## config.mk

```make
export PLATFORM = ihp-sg13g2
export DESIGN_NAME = raw_readout_ctrl_flat
export DESIGN_NICKNAME = d
export VERILOG_FILES = /design/src/rtl/raw_readout_ctrl_if.sv /design/src/rtl/raw_readout_ctrl.sv /design/src/flat_wrapper.sv
export SDC_FILE = /design/constraint.sdc
export NUM_CORES = 1
export LEC_CHECK = 0
export BUFFER_PORTS_ARGS = -buffer_cell sg13g2_buf_4
export CAP_MARGIN = 5
export CORE_ASPECT_RATIO = 1.25
export CORE_MARGIN = 20
export CORE_UTILIZATION = 40
export CTS_BUF_LIST = sg13g2_buf_2 sg13g2_buf_4 sg13g2_buf_8
export DETAILED_ROUTE_END_ITERATION = 8
export GPL_ROUTABILITY_DRIVEN = 0
export PLACE_DENSITY = 0.69
export SYNTH_ARGS = -nofsm -noshare
export SYNTH_HDL_FRONTEND = slang
export SYNTH_SLANG_ARGS = --single-unit
```

## constraint.sdc

```tcl
create_clock -name clk -period 2.31 [get_ports clk]
set_input_delay 0.462 -clock clk [delete_from_list [all_inputs] [get_ports clk]]
set_output_delay 0.462 -clock clk [all_outputs]
set_load 0.1 [all_outputs]
```

## src/rtl/raw_readout_ctrl_if.sv

```systemverilog
// Readout word stream from raw_readout_ctrl to the DAQ sink.
// A word transfers on a cycle where daq_valid and daq_ready are both high.
interface raw_readout_ctrl_if;
  logic [15:0] daq_data;
  logic        daq_valid;
  logic        daq_ready;
  logic        daq_last;

  modport master (output daq_data, output daq_valid, output daq_last, input daq_ready);
  modport slave  (input daq_data, input daq_valid, input daq_last, output daq_ready);
endinterface

```

## src/rtl/raw_readout_ctrl.sv

```systemverilog
// Raw readout controller: drives the raw delay memory, captures 1..4 delayed frames per
// accepted trigger and streams a header word plus the frames as 16-bit words.
module raw_readout_ctrl #(
  parameter int NWORD = 12
) (
  input  logic                clk,
  input  logic                rst,
  input  logic                run_en,
  input  logic                l1a,
  input  logic [1:0]          nbins_cfg,
  input  logic [7:0]          delay_cfg,
  input  logic [191:0]        rd_dout,
  output logic                rd_we,
  output logic                rd_trig_stop,
  output logic [7:0]          rd_delay,
  raw_readout_ctrl_if.master  daq,
  output logic                busy,
  output logic [7:0]          l1a_cnt,
  output logic [7:0]          drop_cnt
);

  typedef enum logic [2:0] {ST_IDLE, ST_WAIT, ST_CAPTURE, ST_HEADER, ST_SEND} state_t;

  localparam logic [3:0] LAST_WRD = 4'(NWORD - 1);

  state_t       state_r, state_next_s;
  logic [1:0]   nb_r, frm_r, frm_next_s;
  logic [3:0]   wrd_r, wrd_next_s;
  logic [7:0]   hdr_cnt_r, l1a_cnt_r, drop_cnt_r, rd_delay_r;
  logic         rst_d_r, run_en_d_r, trig_stop_r, trig_stop_next_s, rd_we_r;
  logic         accept_s, hs_s;
  logic [15:0]  data_next_s, data_r;
  logic         valid_next_s, valid_r, last_next_s, last_r, busy_r;
  logic [191:0] frame_buf_r [4];

  function automatic logic [15:0] sel_word(input logic [191:0] frame, input logic [3:0] idx);
    sel_word = frame[{idx, 4'h0} +: 16];
  endfunction

  // Trigger acceptance, handshake and next-state/next-output decode
  always_comb begin
    trig_stop_next_s = rst | rst_d_r | (run_en & ~run_en_d_r);
    accept_s         = l1a & run_en & ~trig_stop_r & (state_r == ST_IDLE);
    hs_s             = valid_r & daq.daq_ready;
    state_next_s     = state_r;
    frm_next_s       = frm_r;
    wrd_next_s       = wrd_r;
    case (state_r)
      ST_IDLE: begin
        if (accept_s) begin
          state_next_s = ST_WAIT;
        end else begin
          state_next_s = ST_IDLE;
        end
      end
      ST_WAIT: begin
        state_next_s = ST_CAPTURE;
        frm_next_s   = 2'd0;
      end
      ST_CAPTURE: begin
        if (frm_r == nb_r) begin
          state_next_s = ST_HEADER;
          frm_next_s   = 2'd0;
        end else begin
          frm_next_s   = frm_r + 2'd1;
        end
      end
      ST_HEADER: begin
        if (hs_s) begin
          state_next_s = ST_SEND;
          frm_next_s   = 2'd0;
          wrd_next_s   = 4'd0;
        end else begin
          state_next_s = ST_HEADER;
        end
      end
      ST_SEND: begin
        if (hs_s && last_r) begin
          state_next_s = ST_IDLE;
        end else if (hs_s && (wrd_r == LAST_WRD)) begin
          wrd_next_s   = 4'd0;
          frm_next_s   = frm_r + 2'd1;
        end else if (hs_s) begin
          wrd_next_s   = wrd_r + 4'd1;
        end else begin
          state_next_s = ST_SEND;
        end
      end
      default: state_next_s = ST_IDLE;
    endcase

    // Outputs are precomputed for the coming state so they leave a register
    valid_next_s = 1'b0;
    last_next_s  = 1'b0;
    data_next_s  = 16'h0000;
    case (state_next_s)
      ST_HEADER: begin
        valid_next_s = 1'b1;
        data_next_s  = {4'hA, 2'b00, nb_r, hdr_cnt_r};
      end
      ST_SEND: begin
        valid_next_s = 1'b1;
        data_next_s  = sel_word(frame_buf_r[frm_next_s], wrd_next_s);
        last_next_s  = (frm_next_s == nb_r) && (wrd_next_s == LAST_WRD);
      end
      default: begin
        valid_next_s = 1'b0;
        last_next_s  = 1'b0;
        data_next_s  = 16'h0000;
      end
    endcase
  end

  // Control state, counters and registered readout outputs
  always_ff @(posedge clk) begin
    if (rst) begin
      state_r    <= ST_IDLE;
      frm_r      <= 2'd0;
      wrd_r      <= 4'd0;
      nb_r       <= 2'd0;
      hdr_cnt_r  <= 8'd0;
      l1a_cnt_r  <= 8'd0;
      drop_cnt_r <= 8'd0;
      rd_delay_r <= 8'd0;
      valid_r    <= 1'b0;
      last_r     <= 1'b0;
      data_r     <= 16'h0000;
      busy_r     <= 1'b0;
    end else begin
      state_r <= state_next_s;
      frm_r   <= frm_next_s;
      wrd_r   <= wrd_next_s;
      valid_r <= valid_next_s;
      last_r  <= last_next_s;
      data_r  <= data_next_s;
      busy_r  <= (state_next_s != ST_IDLE);
      if (accept_s) begin
        nb_r      <= nbins_cfg;
        hdr_cnt_r <= l1a_cnt_r;
        l1a_cnt_r <= l1a_cnt_r + 8'd1;
      end
      if (l1a && !accept_s && (drop_cnt_r != 8'hFF)) begin
        drop_cnt_r <= drop_cnt_r + 8'd1;
      end
      if (state_r == ST_IDLE) begin
        rd_delay_r <= delay_cfg;
      end
    end
  end

  // Delay-memory strobes; rd_we uses the upcoming strobe so the two never overlap
  always_ff @(posedge clk) begin
    rst_d_r     <= rst;
    run_en_d_r  <= run_en;
    trig_stop_r <= trig_stop_next_s;
    rd_we_r     <= run_en & ~rst & ~trig_stop_next_s;
  end

  // Frame buffer: contents are don't-care after reset, so no reset branch
  always_ff @(posedge clk) begin
    if (state_r == ST_CAPTURE) begin
      frame_buf_r[frm_r] <= rd_dout;
    end
  end

  assign rd_we         = rd_we_r;
  assign rd_trig_stop  = trig_stop_r;
  assign rd_delay      = rd_delay_r;
  assign daq.daq_data  = data_r;
  assign daq.daq_valid = valid_r;
  assign daq.daq_last  = last_r;
  assign busy          = busy_r;
  assign l1a_cnt       = l1a_cnt_r;
  assign drop_cnt      = drop_cnt_r;

endmodule

```

## src/flat_wrapper.sv

```systemverilog
// flat-port wrapper written by rule: the top's interface ports become plain ports
module raw_readout_ctrl_flat 
#(
  parameter int NWORD = 12
)
  (clk, rst, run_en, l1a, nbins_cfg, delay_cfg, rd_dout, rd_we, rd_trig_stop, rd_delay, busy, l1a_cnt, drop_cnt, daq_daq_data, daq_daq_valid, daq_daq_last, daq_daq_ready);
  raw_readout_ctrl_if daq_i ();
  input  logic clk;
  input  logic rst;
  input  logic run_en;
  input  logic l1a;
  input  logic [1:0] nbins_cfg;
  input  logic [7:0] delay_cfg;
  input  logic [191:0] rd_dout;
  output logic rd_we;
  output logic rd_trig_stop;
  output logic [7:0] rd_delay;
  output logic busy;
  output logic [7:0] l1a_cnt;
  output logic [7:0] drop_cnt;
  output wire logic [$bits(daq_i.daq_data)-1:0] daq_daq_data;
  output wire logic [$bits(daq_i.daq_valid)-1:0] daq_daq_valid;
  output wire logic [$bits(daq_i.daq_last)-1:0] daq_daq_last;
  input wire logic [$bits(daq_i.daq_ready)-1:0] daq_daq_ready;
  assign daq_daq_data = daq_i.daq_data;
  assign daq_daq_valid = daq_i.daq_valid;
  assign daq_daq_last = daq_i.daq_last;
  assign daq_i.daq_ready = daq_daq_ready;
  raw_readout_ctrl #(.NWORD(NWORD)) u_core (.clk(clk), .rst(rst), .run_en(run_en), .l1a(l1a), .nbins_cfg(nbins_cfg), .delay_cfg(delay_cfg), .rd_dout(rd_dout), .rd_we(rd_we), .rd_trig_stop(rd_trig_stop), .rd_delay(rd_delay), .daq(daq_i), .busy(busy), .l1a_cnt(l1a_cnt), .drop_cnt(drop_cnt));
endmodule
```

==> results of run 1 <==
==> state kept, by name, indices dropped and copies added, names as in the netlist <==
| register | count |
|---|---|
| u_core.frame_buf_r | 768 |
| u_core.daq.daq_data | 16 |
| u_core.daq.daq_valid | 1 |
| u_core.drop_cnt | 8 |
| u_core.l1a_cnt | 8 |
| u_core.rd_trig_stop | 1 |
| u_core.nb_r | 2 |
| u_core.rd_we | 1 |
| u_core.rd_delay | 8 |
| u_core.frm_r | 2 |
| u_core.busy | 1 |
| u_core.hdr_cnt_r | 8 |
| u_core.wrd_r | 4 |
| u_core.rst_d_r | 1 |
| u_core.state_r | 3 |
| u_core.run_en_d_r | 1 |
| u_core.daq.daq_last | 1 |
==> layout make-up <==
cell class                      instances  area [sq um]  area share [%]
Multi-Input combinational cell       2006         28800            32.0
Sequential cell                       834         40900            45.4
Clock inverter                          1          18.1          0.0201
Tie cell                              834          6050            6.72
Inverter                               64           350           0.389
Antenna cell                            1          5.44         0.00604
Clock buffer                          129          3040            3.38
Timing Repair Buffer                  878         10900            12.1
==> routing by layer <==
layer,routed length [um],up-vias,GRT usage (%)
Metal5,288,-,0
Metal4,8660,31,0.562
Metal3,73400,934,15.5
Metal2,85700,13100,23.8
Metal1,-,14600,-
==> through the flow <==
| step | utilization (%) | TNS (ns) |
|---|---|---|
| finish | 49.9 | -0.173 |
| global placement | 47.6 | -6.41 |
| floorplan | - | 0 |
| detailed placement | 47.6 | -6.48 |
| global route | 49.9 | -1.86 |
| CTS | 49.5 | -0.0776 |
==> cells in the mapped netlist, drive strengths merged, types with 24 or more instances <==
master,number
nor2,117
inv,64
a22oi,81
nand2,184
buf,278
and2,24
a21oi,120
dfrbpq,834
a221oi,51
mux2,837
nand2b,52
a21o,27
nand3,56
nand4,27
mux4,85
o21ai,173
nor3,66
==> what timing repair did <==
item | in CTS | in global routing
endpoints found under the hold margin | 0 | 0
pin swaps | 24 | 49
setup buffers | 18 | 36
endpoints found under the setup margin | 15 | 16
gates resized for setup | 36 | 77
==> power groups by stage <==
stage | clock, mW | combinational (mW) | sequential (mW)
4_1_cts | 7.81 | 3.74 | 22.0
5_1_grt | 8.31 | 4.10 | 22.1
6_report | 7.76 | 3.79 | 22.0
3_5_place_dp | 0 | 3.69 | 22.2
3_3_place_gp | 0 | 3.65 | 22.2
2_1_floorplan | 0 | 2.41 | 22.0
==> logic make-up after synthesis <==
group / after synthesis
AO/OA/AOI/OAI: 452
XOR/XNOR: 18
buffers and inverters: 342
flip-flops: 834
multiplexers: 922
other: 1
AND/OR/NAND/NOR: 614
==> worst paths after layout <==
check | start | cells past startpoint | endpoint
max reg2reg | u_core.state_r[1]$_SDFF_PP0_ | 16 | u_core.daq.daq_data[9]$_SDFF_PP0_
min reg2reg | u_core.run_en_d_r$_DFF_P_ | 1 | u_core.rd_trig_stop$_DFF_P_
max | u_core.state_r[1]$_SDFF_PP0_ | 16 | u_core.daq.daq_data[9]$_SDFF_PP0_
min | run_en | 1 | u_core.run_en_d_r$_DFF_P_
==> worst max-delay path, delay by kind of cell (launching register included) <==
family                 cells  cell delay, ns
buffers and inverters      6            0.68
DFF                        1            0.19
AOI/OAI and AO/OA          2            0.20
and+or+nand+nor            8            1.17
==> impl_metrics.toml, run 1 <==
[setup_path]
critPathMaxFanout = 5
rrSetupSlack_ns = -0.07
cpPeakStageDelay_ns = 0.28
critPathKind = "flip-flop to flip-flop"
cp_slowest_cell = "nand3b_1"
cp_data_required_time_ns = 2.58
arrival_ns = 2.65
start_kind = "flip-flop"
crit_path_end_kind = "flip-flop"
crit_chain = "or2_1 -> nor4_2 -> a22oi_1 -> buf_2 -> buf_4 -> buf_1 -> nand2b_1 -> buf_2 -> buf_2 -> nand3b_1 -> nand4_1 -> nand3_1 -> a221oi_1 -> buf_2 -> nand3b_1 -> nand3_1"
worst_path_most_repeated_cell = "buf_2"

[clock_tree]
clkTransAtPathRegs_ns = 0.03
cts_inserted_buffers = 122
cts_max_path_buffers = 3
clkSinkCount = 834
cts_tree = "done"
htreeDepth = 4
ctsHoldBuffers = 0
cts_root_buffer = "buf_8"
clock_latency_ns = 0.42

[logic_synthesis]
synth_top_flop_cell = "dfrbpq_1"
avgSynthCellArea_sq_um = 22.9
synth-compound-area-share_pct = 6.33
yosys_warnings = 1
yosysTopAreaCell = "dfrbpq_1"
synthSimpleGateAreaFrac_pct = 7.32
netlist_area_sq_um = 73000
synth.area.top_cells = "dfrbpq_1 (56%), mux2_1 (21%), mux4_1 (4.4%)"
synthCells = 3183
synthMuxAreaShare_pct = 25.2
synth_comb_area_leader = "multiplexers"
ys_seq_elements = 834
synth_xor_xnor_area_share_pct = 0.358
ys_types = 37
synth_top_area_share_pct = 56.0
yosysSeqAreaShare_pct = 56.0

[sta]
fanout_violations = 1
max_slew_margin_pct = 79.0
setup_slack_ns = -0.0656
worst_pin_slew_ns = 0.527
min_period_ns = 2.38
fin_skew_ns = 0.0198
rsz0062_at_grt = "true"
slew_violations = 0
hold_ws_ns = 0.159
setup_viol = 6
min_period_over_period_pct = 103
finalHoldViolations = 0
fmax_mhz = 421

[global_route]
grt_pass1_wl_um = 240000
grt_max_degree = 17
overflow = 0
grt.total_usage_pct = 9.74
grt_pass1_vias = 29700
antenna_found_initial = 0

[power]
combPwrFrac_pct = 11.3
power.density_nw_per_um2 = 372
p_leak_nw = 6220
p_seq_share_pct = 65.6
power_frac_clock_pct = 23.1
switchingPower_mw = 5.79
p_sw_share_pct = 17.3
p_int_mw = 27.7
power.total_mw = 33.5
peakVddDrop_v = 0.0100

[layout]
final_cells = 4747
nets = 4947
final_cell_mix = "tiehi (834), mux2_1 (832), dfrbpq_1 (832)"
area_growth_pct = 23.3
final_common_cell = "tiehi"
final_area_sq_um = 90100
fillers = 9853
drive_gt1_share_pct = 15.4

[placement]
place_inst = 4563
dpl_cell_area_sq_um = 85900
place_hpwl_um = 136000
place_ws_ns = -0.536
port_buffers = 251

[status]
violations = "max-fanout violations, negative setup slack"
status = "finished with violations"

[die]
start_util_pct = 40.5
die_height_um = 518
rows = 125
core_region_area_sq_um = 180000
pin_count = 252
tap_cells = 0
design.die.area_sq_um = 219000
die_x_um = 422

[route]
routed_via_density = 6.04
routed_wirelength_um = 168000
wl_per_cell_um = 35.4
firstDrtPassIters = 5
initialDrtViolationCount = 1665
vias = 28700
antenna_left = 0
drc_errors = 0

[hold_path]
worstHoldPathType = "input port to flip-flop"

[run]
cap_violations = 0
Note: power is estimated with default switching activity, not from simulation.
==> run 2, diff against run 1 <==
--- a/config.mk
+++ b/config.mk
@@ -8,3 +8,3 @@
 export BUFFER_PORTS_ARGS = -buffer_cell sg13g2_buf_4
-export CAP_MARGIN = 5
+export CAP_MARGIN = 20
 export CORE_ASPECT_RATIO = 1.25
==> constraint.sdc (replaced) <==
create_clock -name clk -period 2.3 [get_ports clk]
set_input_delay 0.46 -clock clk [delete_from_list [all_inputs] [get_ports clk]]
set_output_delay 0.46 -clock clk [all_outputs]
set_load 0.05 [all_outputs]
==> run 2 against run 1 <==
  * The flow still finishes with violations (max-fanout violations, negative setup slack)
  * Critical path depth is 1 lower
  * Largest power group unchanged
  * Critical endpoint is now u_core.daq.daq_data[2]$_SDFF_PP0_
  * First-iteration DRC count is 0.78% higher
  * Design area is 0.11% higher
  * Fmax is 0.62% higher
==> impl_metrics.toml, run 2 (synthesized netlist as in run 1, its figures left out) <==
[setup_path]
cp_data_required_time_ns = 2.58
r2r_end = "u_core.daq.daq_data[2]$_SDFF_PP0_"
cp_slowest_cell = "a221oi_1"
worst_path_most_repeated_cell = "buf_2"
start_kind = "flip-flop"
crit_chain = "or2_1 -> nor4_2 -> a22oi_1 -> buf_2 -> buf_1 -> buf_2 -> nor2_2 -> nor2_2 -> buf_8 -> mux4_1 -> mux2_2 -> a221oi_1 -> buf_2 -> nand3b_1 -> nand3_1"
r2r_start = "u_core.state_r[0]$_SDFF_PP0_"
critPathKind = "flip-flop to flip-flop"
cp-endpoint = "u_core.daq.daq_data[2]$_SDFF_PP0_"
cpPeakStageDelay_ns = 0.31
crit_path_end_kind = "flip-flop"
critPathMaxFanout = 5
arrival_ns = 2.64
r2r_cells = 15
rrSetupSlack_ns = -0.06
cp-startpoint = "u_core.state_r[0]$_SDFF_PP0_"

[status]
violations = "max-fanout violations, negative setup slack"
status = "finished with violations"

[clock_tree]
clkSinkCount = 834
htreeDepth = 4
clkTransAtPathRegs_ns = 0.04
cts_inserted_buffers = 122
cts_max_path_buffers = 3
cts_tree = "done"
ctsHoldBuffers = 0
cts_root_buffer = "buf_8"
clock_latency_ns = 0.42

[die]
pin_count = 252
design.die.area_sq_um = 219000
die_x_um = 422
die_height_um = 518
rows = 125
core_region_area_sq_um = 180000
start_util_pct = 40.5
tap_cells = 0

[hold_path]
worstHoldPathType = "input port to flip-flop"

[layout]
largest_reg_flops = 768
top_register = "u_core.frame_buf_r"
final_cell_mix = "mux2_1 (835), tiehi (834), dfrbpq_1 (831)"
drive_gt1_share_pct = 15.5
final_common_cell = "mux2_1"
final_util_pct = 50.0
area_growth_pct = 23.4
antenna_cells = 0
nets = 4940

[route]
wl_per_cell_um = 35.6
firstDrtPassIters = 5
routed-wl-metal4_um = 9620
initialDrtViolationCount = 1678
wl_metal3_um = 74100
routed_via_density = 6.03
antenna_left = 0
wirelength_metal2_um = 85100
routed_wirelength_um = 169000
vias = 28600
top_layer = "Metal5"
drc_errors = 0

[power]
power.density_nw_per_um2 = 373
peakVddDrop_v = 0.00913
power.total_mw = 33.7
p_sw_share_pct = 17.3
switchingPower_mw = 5.83
p_int_mw = 27.8
power_frac_clock_pct = 23.1
p_leak_nw = 6230
p_seq_share_pct = 65.7
combPwrFrac_pct = 11.2

[sta]
fin_skew_ns = 0.0204
setup_viol = 5
fanout_violations = 1
setup_slack_ns = -0.0609
max_slew_margin_pct = 85.2
min_period_ns = 2.36
finalHoldViolations = 0
min_period_over_period_pct = 103
hold_ws_ns = 0.152
fmax_mhz = 424
rsz0062_at_grt = "true"
worst_pin_slew_ns = 0.371
slew_violations = 0

[global_route]
overflow = 0
antenna_found_initial = 1
grt_pass1_vias = 29700
grt_max_degree = 17
grt_pass1_wl_um = 241000
grt.total_usage_pct = 9.82

[placement]
port_buffers = 251
place_hpwl_um = 136000
place_ws_ns = -0.474

[run]
cap_violations = 0
==> run 2: layer usage <==
layer | vias to the layer above | track usage [%]
Metal5 | - | 0
Metal4 | 22 | 0.807
Metal3 | 948 | 15.7
Metal2 | 13100 | 23.6
Metal1 | 14500 | -
==> run 2: worst max-delay path: cells and delay by family, from the launching register on <==
family                 cells  cell delay, ns
AOI/OAI and AO/OA          2            0.46
DFF                        1            0.20
muxes                      2            0.33
buffers and inverters      5            0.56
and+or+nand+nor            6            0.66
==> run 2: power by group through the flow <==
stage | Sequential (mW) | Clock [mW] | Combinational [mW]
final | 22.1 | 7.78 | 3.78
after global routing | 22.2 | 8.34 | 4.09
after CTS | 22.1 | 7.81 | 3.74
after detailed placement | 22.3 | 0 | 3.70
after global placement | 22.3 | 0 | 3.66
after floorplan | 22.1 | 0 | 2.42
==> run 2: worst min-delay path by stage <==
stage          cells past startpoint                     endpoint                      start
2_1_floorplan                      1  u_core.rd_trig_stop$_DFF_P_  u_core.run_en_d_r$_DFF_P_
3_3_place_gp                       1  u_core.rd_trig_stop$_DFF_P_  u_core.run_en_d_r$_DFF_P_
3_5_place_dp                       1  u_core.rd_trig_stop$_DFF_P_  u_core.run_en_d_r$_DFF_P_
4_1_cts                            1    u_core.run_en_d_r$_DFF_P_                     run_en
5_1_grt                            1    u_core.run_en_d_r$_DFF_P_                     run_en
6_report                           1    u_core.run_en_d_r$_DFF_P_                     run_en
==> run 2: per-stage QoR <==
stage	setup TNS, ns	instances	instance area [sq um]
after floorplan	0	4016	79100
final	-0.0989	4741	90200
after global routing	-1.89	4741	90200
after CTS	-0.00938	4714	89200
after global placement	-5.96	4552	85700
after detailed placement	-6.19	4552	85700
==> run 2: cell type report <==
cell class / instances / area [sq um]
Fill cell: 9805 / 90200
Clock inverter: 3 / 21.8
Tie cell: 834 / 6050
Sequential cell: 834 / 40900
Inverter: 64 / 348
Multi-Input combinational cell: 2006 / 28800
Timing Repair Buffer: 871 / 11000
Clock buffer: 129 / 3040
==> run 2: what timing repair did <==
item | 4_1_cts | 5_1_grt
endpoints found under the hold margin | 0 | 0
setup endpoints to repair | 15 | 16
pin swaps | 20 | 63
setup buffers | 30 | 35
gates resized for setup | 35 | 115
==> run 3, diff against run 2 <==
Settings changed: CORE_MARGIN 20 to 18, CORE_UTILIZATION 40 to 50, PLACE_DENSITY 0.69 to 0.81, SKIP_CTS_REPAIR_TIMING set to 1.
==> run 3 against run 2 <==
  * The flow still finishes with violations (max-fanout violations, negative setup slack)
  * Power fell by 0.24%
  * Critical path depth fell by 1
  * Final cell count shrank 0.59%
  * First-iteration DRC count rose by 20%
  * Global-route usage is 1.9 points higher
  * Utilization increased by 12 points
  * Design area shrank 0.78%
  * Non-clock buffer count down 28
  * Combinational power decreased by 2%
  * Die area shrank 20%
  * Largest power group unchanged
==> impl_metrics.toml, run 3 (synthesized netlist as in run 1, its figures left out) <==
[setup_path]
cp_data_required_time_ns = 2.60
critPathKind = "flip-flop to flip-flop"
start_kind = "flip-flop"
arrival_ns = 2.66
crit_path_end_kind = "flip-flop"
critPathMaxFanout = 8

[global_route]
overflow = 0
grt_max_degree = 17
grt.total_usage_pct = 11.7
antenna_found_initial = 0
grt_pass1_wl_um = 235000
grt_pass1_vias = 29800

[clock_tree]
clock_latency_ns = 0.42
clkSinkCount = 834
cts_root_buffer = "buf_8"
cts_tree = "done"
cts_max_path_buffers = 3
htreeDepth = 4
clkTransAtPathRegs_ns = 0.03
cts_inserted_buffers = 122

[die]
tap_cells = 0
pin_count = 252
die_height_um = 463
rows = 112
design.die.area_sq_um = 175000
start_util_pct = 50.5
core_region_area_sq_um = 144000
die_x_um = 378

[layout]
antenna_cells = 0
largest_reg_flops = 768
drive_gt1_share_pct = 15.4
nets = 4912
multi_input_area_sq_um = 28800
area_growth_pct = 22.5
final_cell_mix = "tiehi (834), mux2_1 (832), dfrbpq_1 (832)"
fillers = 6789
final_common_cell = "tiehi"
final_util_pct = 61.9
seqCellArea_sq_um = 40900
top_register = "u_core.frame_buf_r"

[sta]
max_slew_margin_pct = 81.7
min_period_ns = 2.36
setup_viol = 3
worst_pin_slew_ns = 0.459
rsz0062_at_grt = "true"
fmax_mhz = 424
hold_ws_ns = 0.155
final.setup.tns_ns = -0.0999
setup_slack_ns = -0.0571
fanout_violations = 1
finalHoldViolations = 0
fin_skew_ns = 0.0208
slew_violations = 0
min_period_over_period_pct = 102

[route]
firstDrtPassIters = 5
vias = 28700
antenna_left = 0
wl_per_cell_um = 34.2
routed_via_density = 6.09
initialDrtViolationCount = 2009
drc_errors = 0
routed_wirelength_um = 161000

[status]
violations = "max-fanout violations, negative setup slack"
status = "finished with violations"

[placement]
place_ws_ns = -0.717
place_hpwl_um = 128000
port_buffers = 251

[power]
power.total_mw = 33.6
power.density_nw_per_um2 = 375
p_leak_nw = 4060
peakVddDrop_v = 0.00670

[hold_path]
worstHoldPathType = "input port to flip-flop"

[run]
cap_violations = 0
[run 3: cell types whose count changed in the layout (fill, tap and decap cells not counted), sizes merged]
cell	delta
inv	-1
buf	-27
[run 3: layout make-up]
cell class                 count  area share (%)
tie                          834            6.77
inverter                      64           0.392
clock inverter                 2          0.0142
timing repair buffer         843            11.5
multi-input combinational   2006            32.2
sequential                   834            45.7
clock buffer                 130            3.43
[run 3: through the flow]
stage,instances,area [sq um]
after CTS,4685,88600
after floorplan,4016,79100
after global placement,4552,85500
after detailed placement,4553,85500
final,4713,89400
after global routing,4713,89400
[run 3: report_power, final]
group	switching, mW	internal, mW
Clock	3.62	4.15
Combinational	1.54	2.19
Sequential	0.579	21.5
Total	5.73	27.8
[run 3: per-layer routing]
layer / track usage, % / part of all wire (%) / vias to the layer above / wire length (um)
Metal3: 18.3 / 43 / 1072 / 68600
Metal4: 1.39 / 6.6 / 27 / 10600
Metal5: 0.0466 / 0.23 / - / 372
Metal2: 28.2 / 51 / 13100 / 81600
Metal1: - / - / 14500 / -
[run 3: path summary, 6_finish.rpt]
check	from	endpoint	slack [ns]	cells after the start
setup / recovery	u_core.state_r[0]$_SDFF_PP0_	u_core.daq.daq_data[1]$_SDFF_PP0_	-0.06	14
hold / removal	run_en	u_core.run_en_d_r$_DFF_P_	0.15	1
setup reg to reg	u_core.state_r[0]$_SDFF_PP0_	u_core.daq.daq_data[1]$_SDFF_PP0_	-0.06	14
hold reg to reg	u_core.run_en_d_r$_DFF_P_	u_core.rd_trig_stop$_DFF_P_	0.28	1
[run 3: worst max-delay path, cell delays in order, from the launching register on]
cell and delay (ns):
dfrbpq_2 0.19, or2_1 0.13, nor4_2 0.14, buf_2 0.15, a22oi_1 0.16, a21o_1 0.17
nor2_2 0.09, buf_2 0.12, buf_4 0.13, buf_4 0.12, a21oi_1 0.09, a221oi_1 0.23
a221oi_1 0.10, a221oi_1 0.28, or2_1 0.15
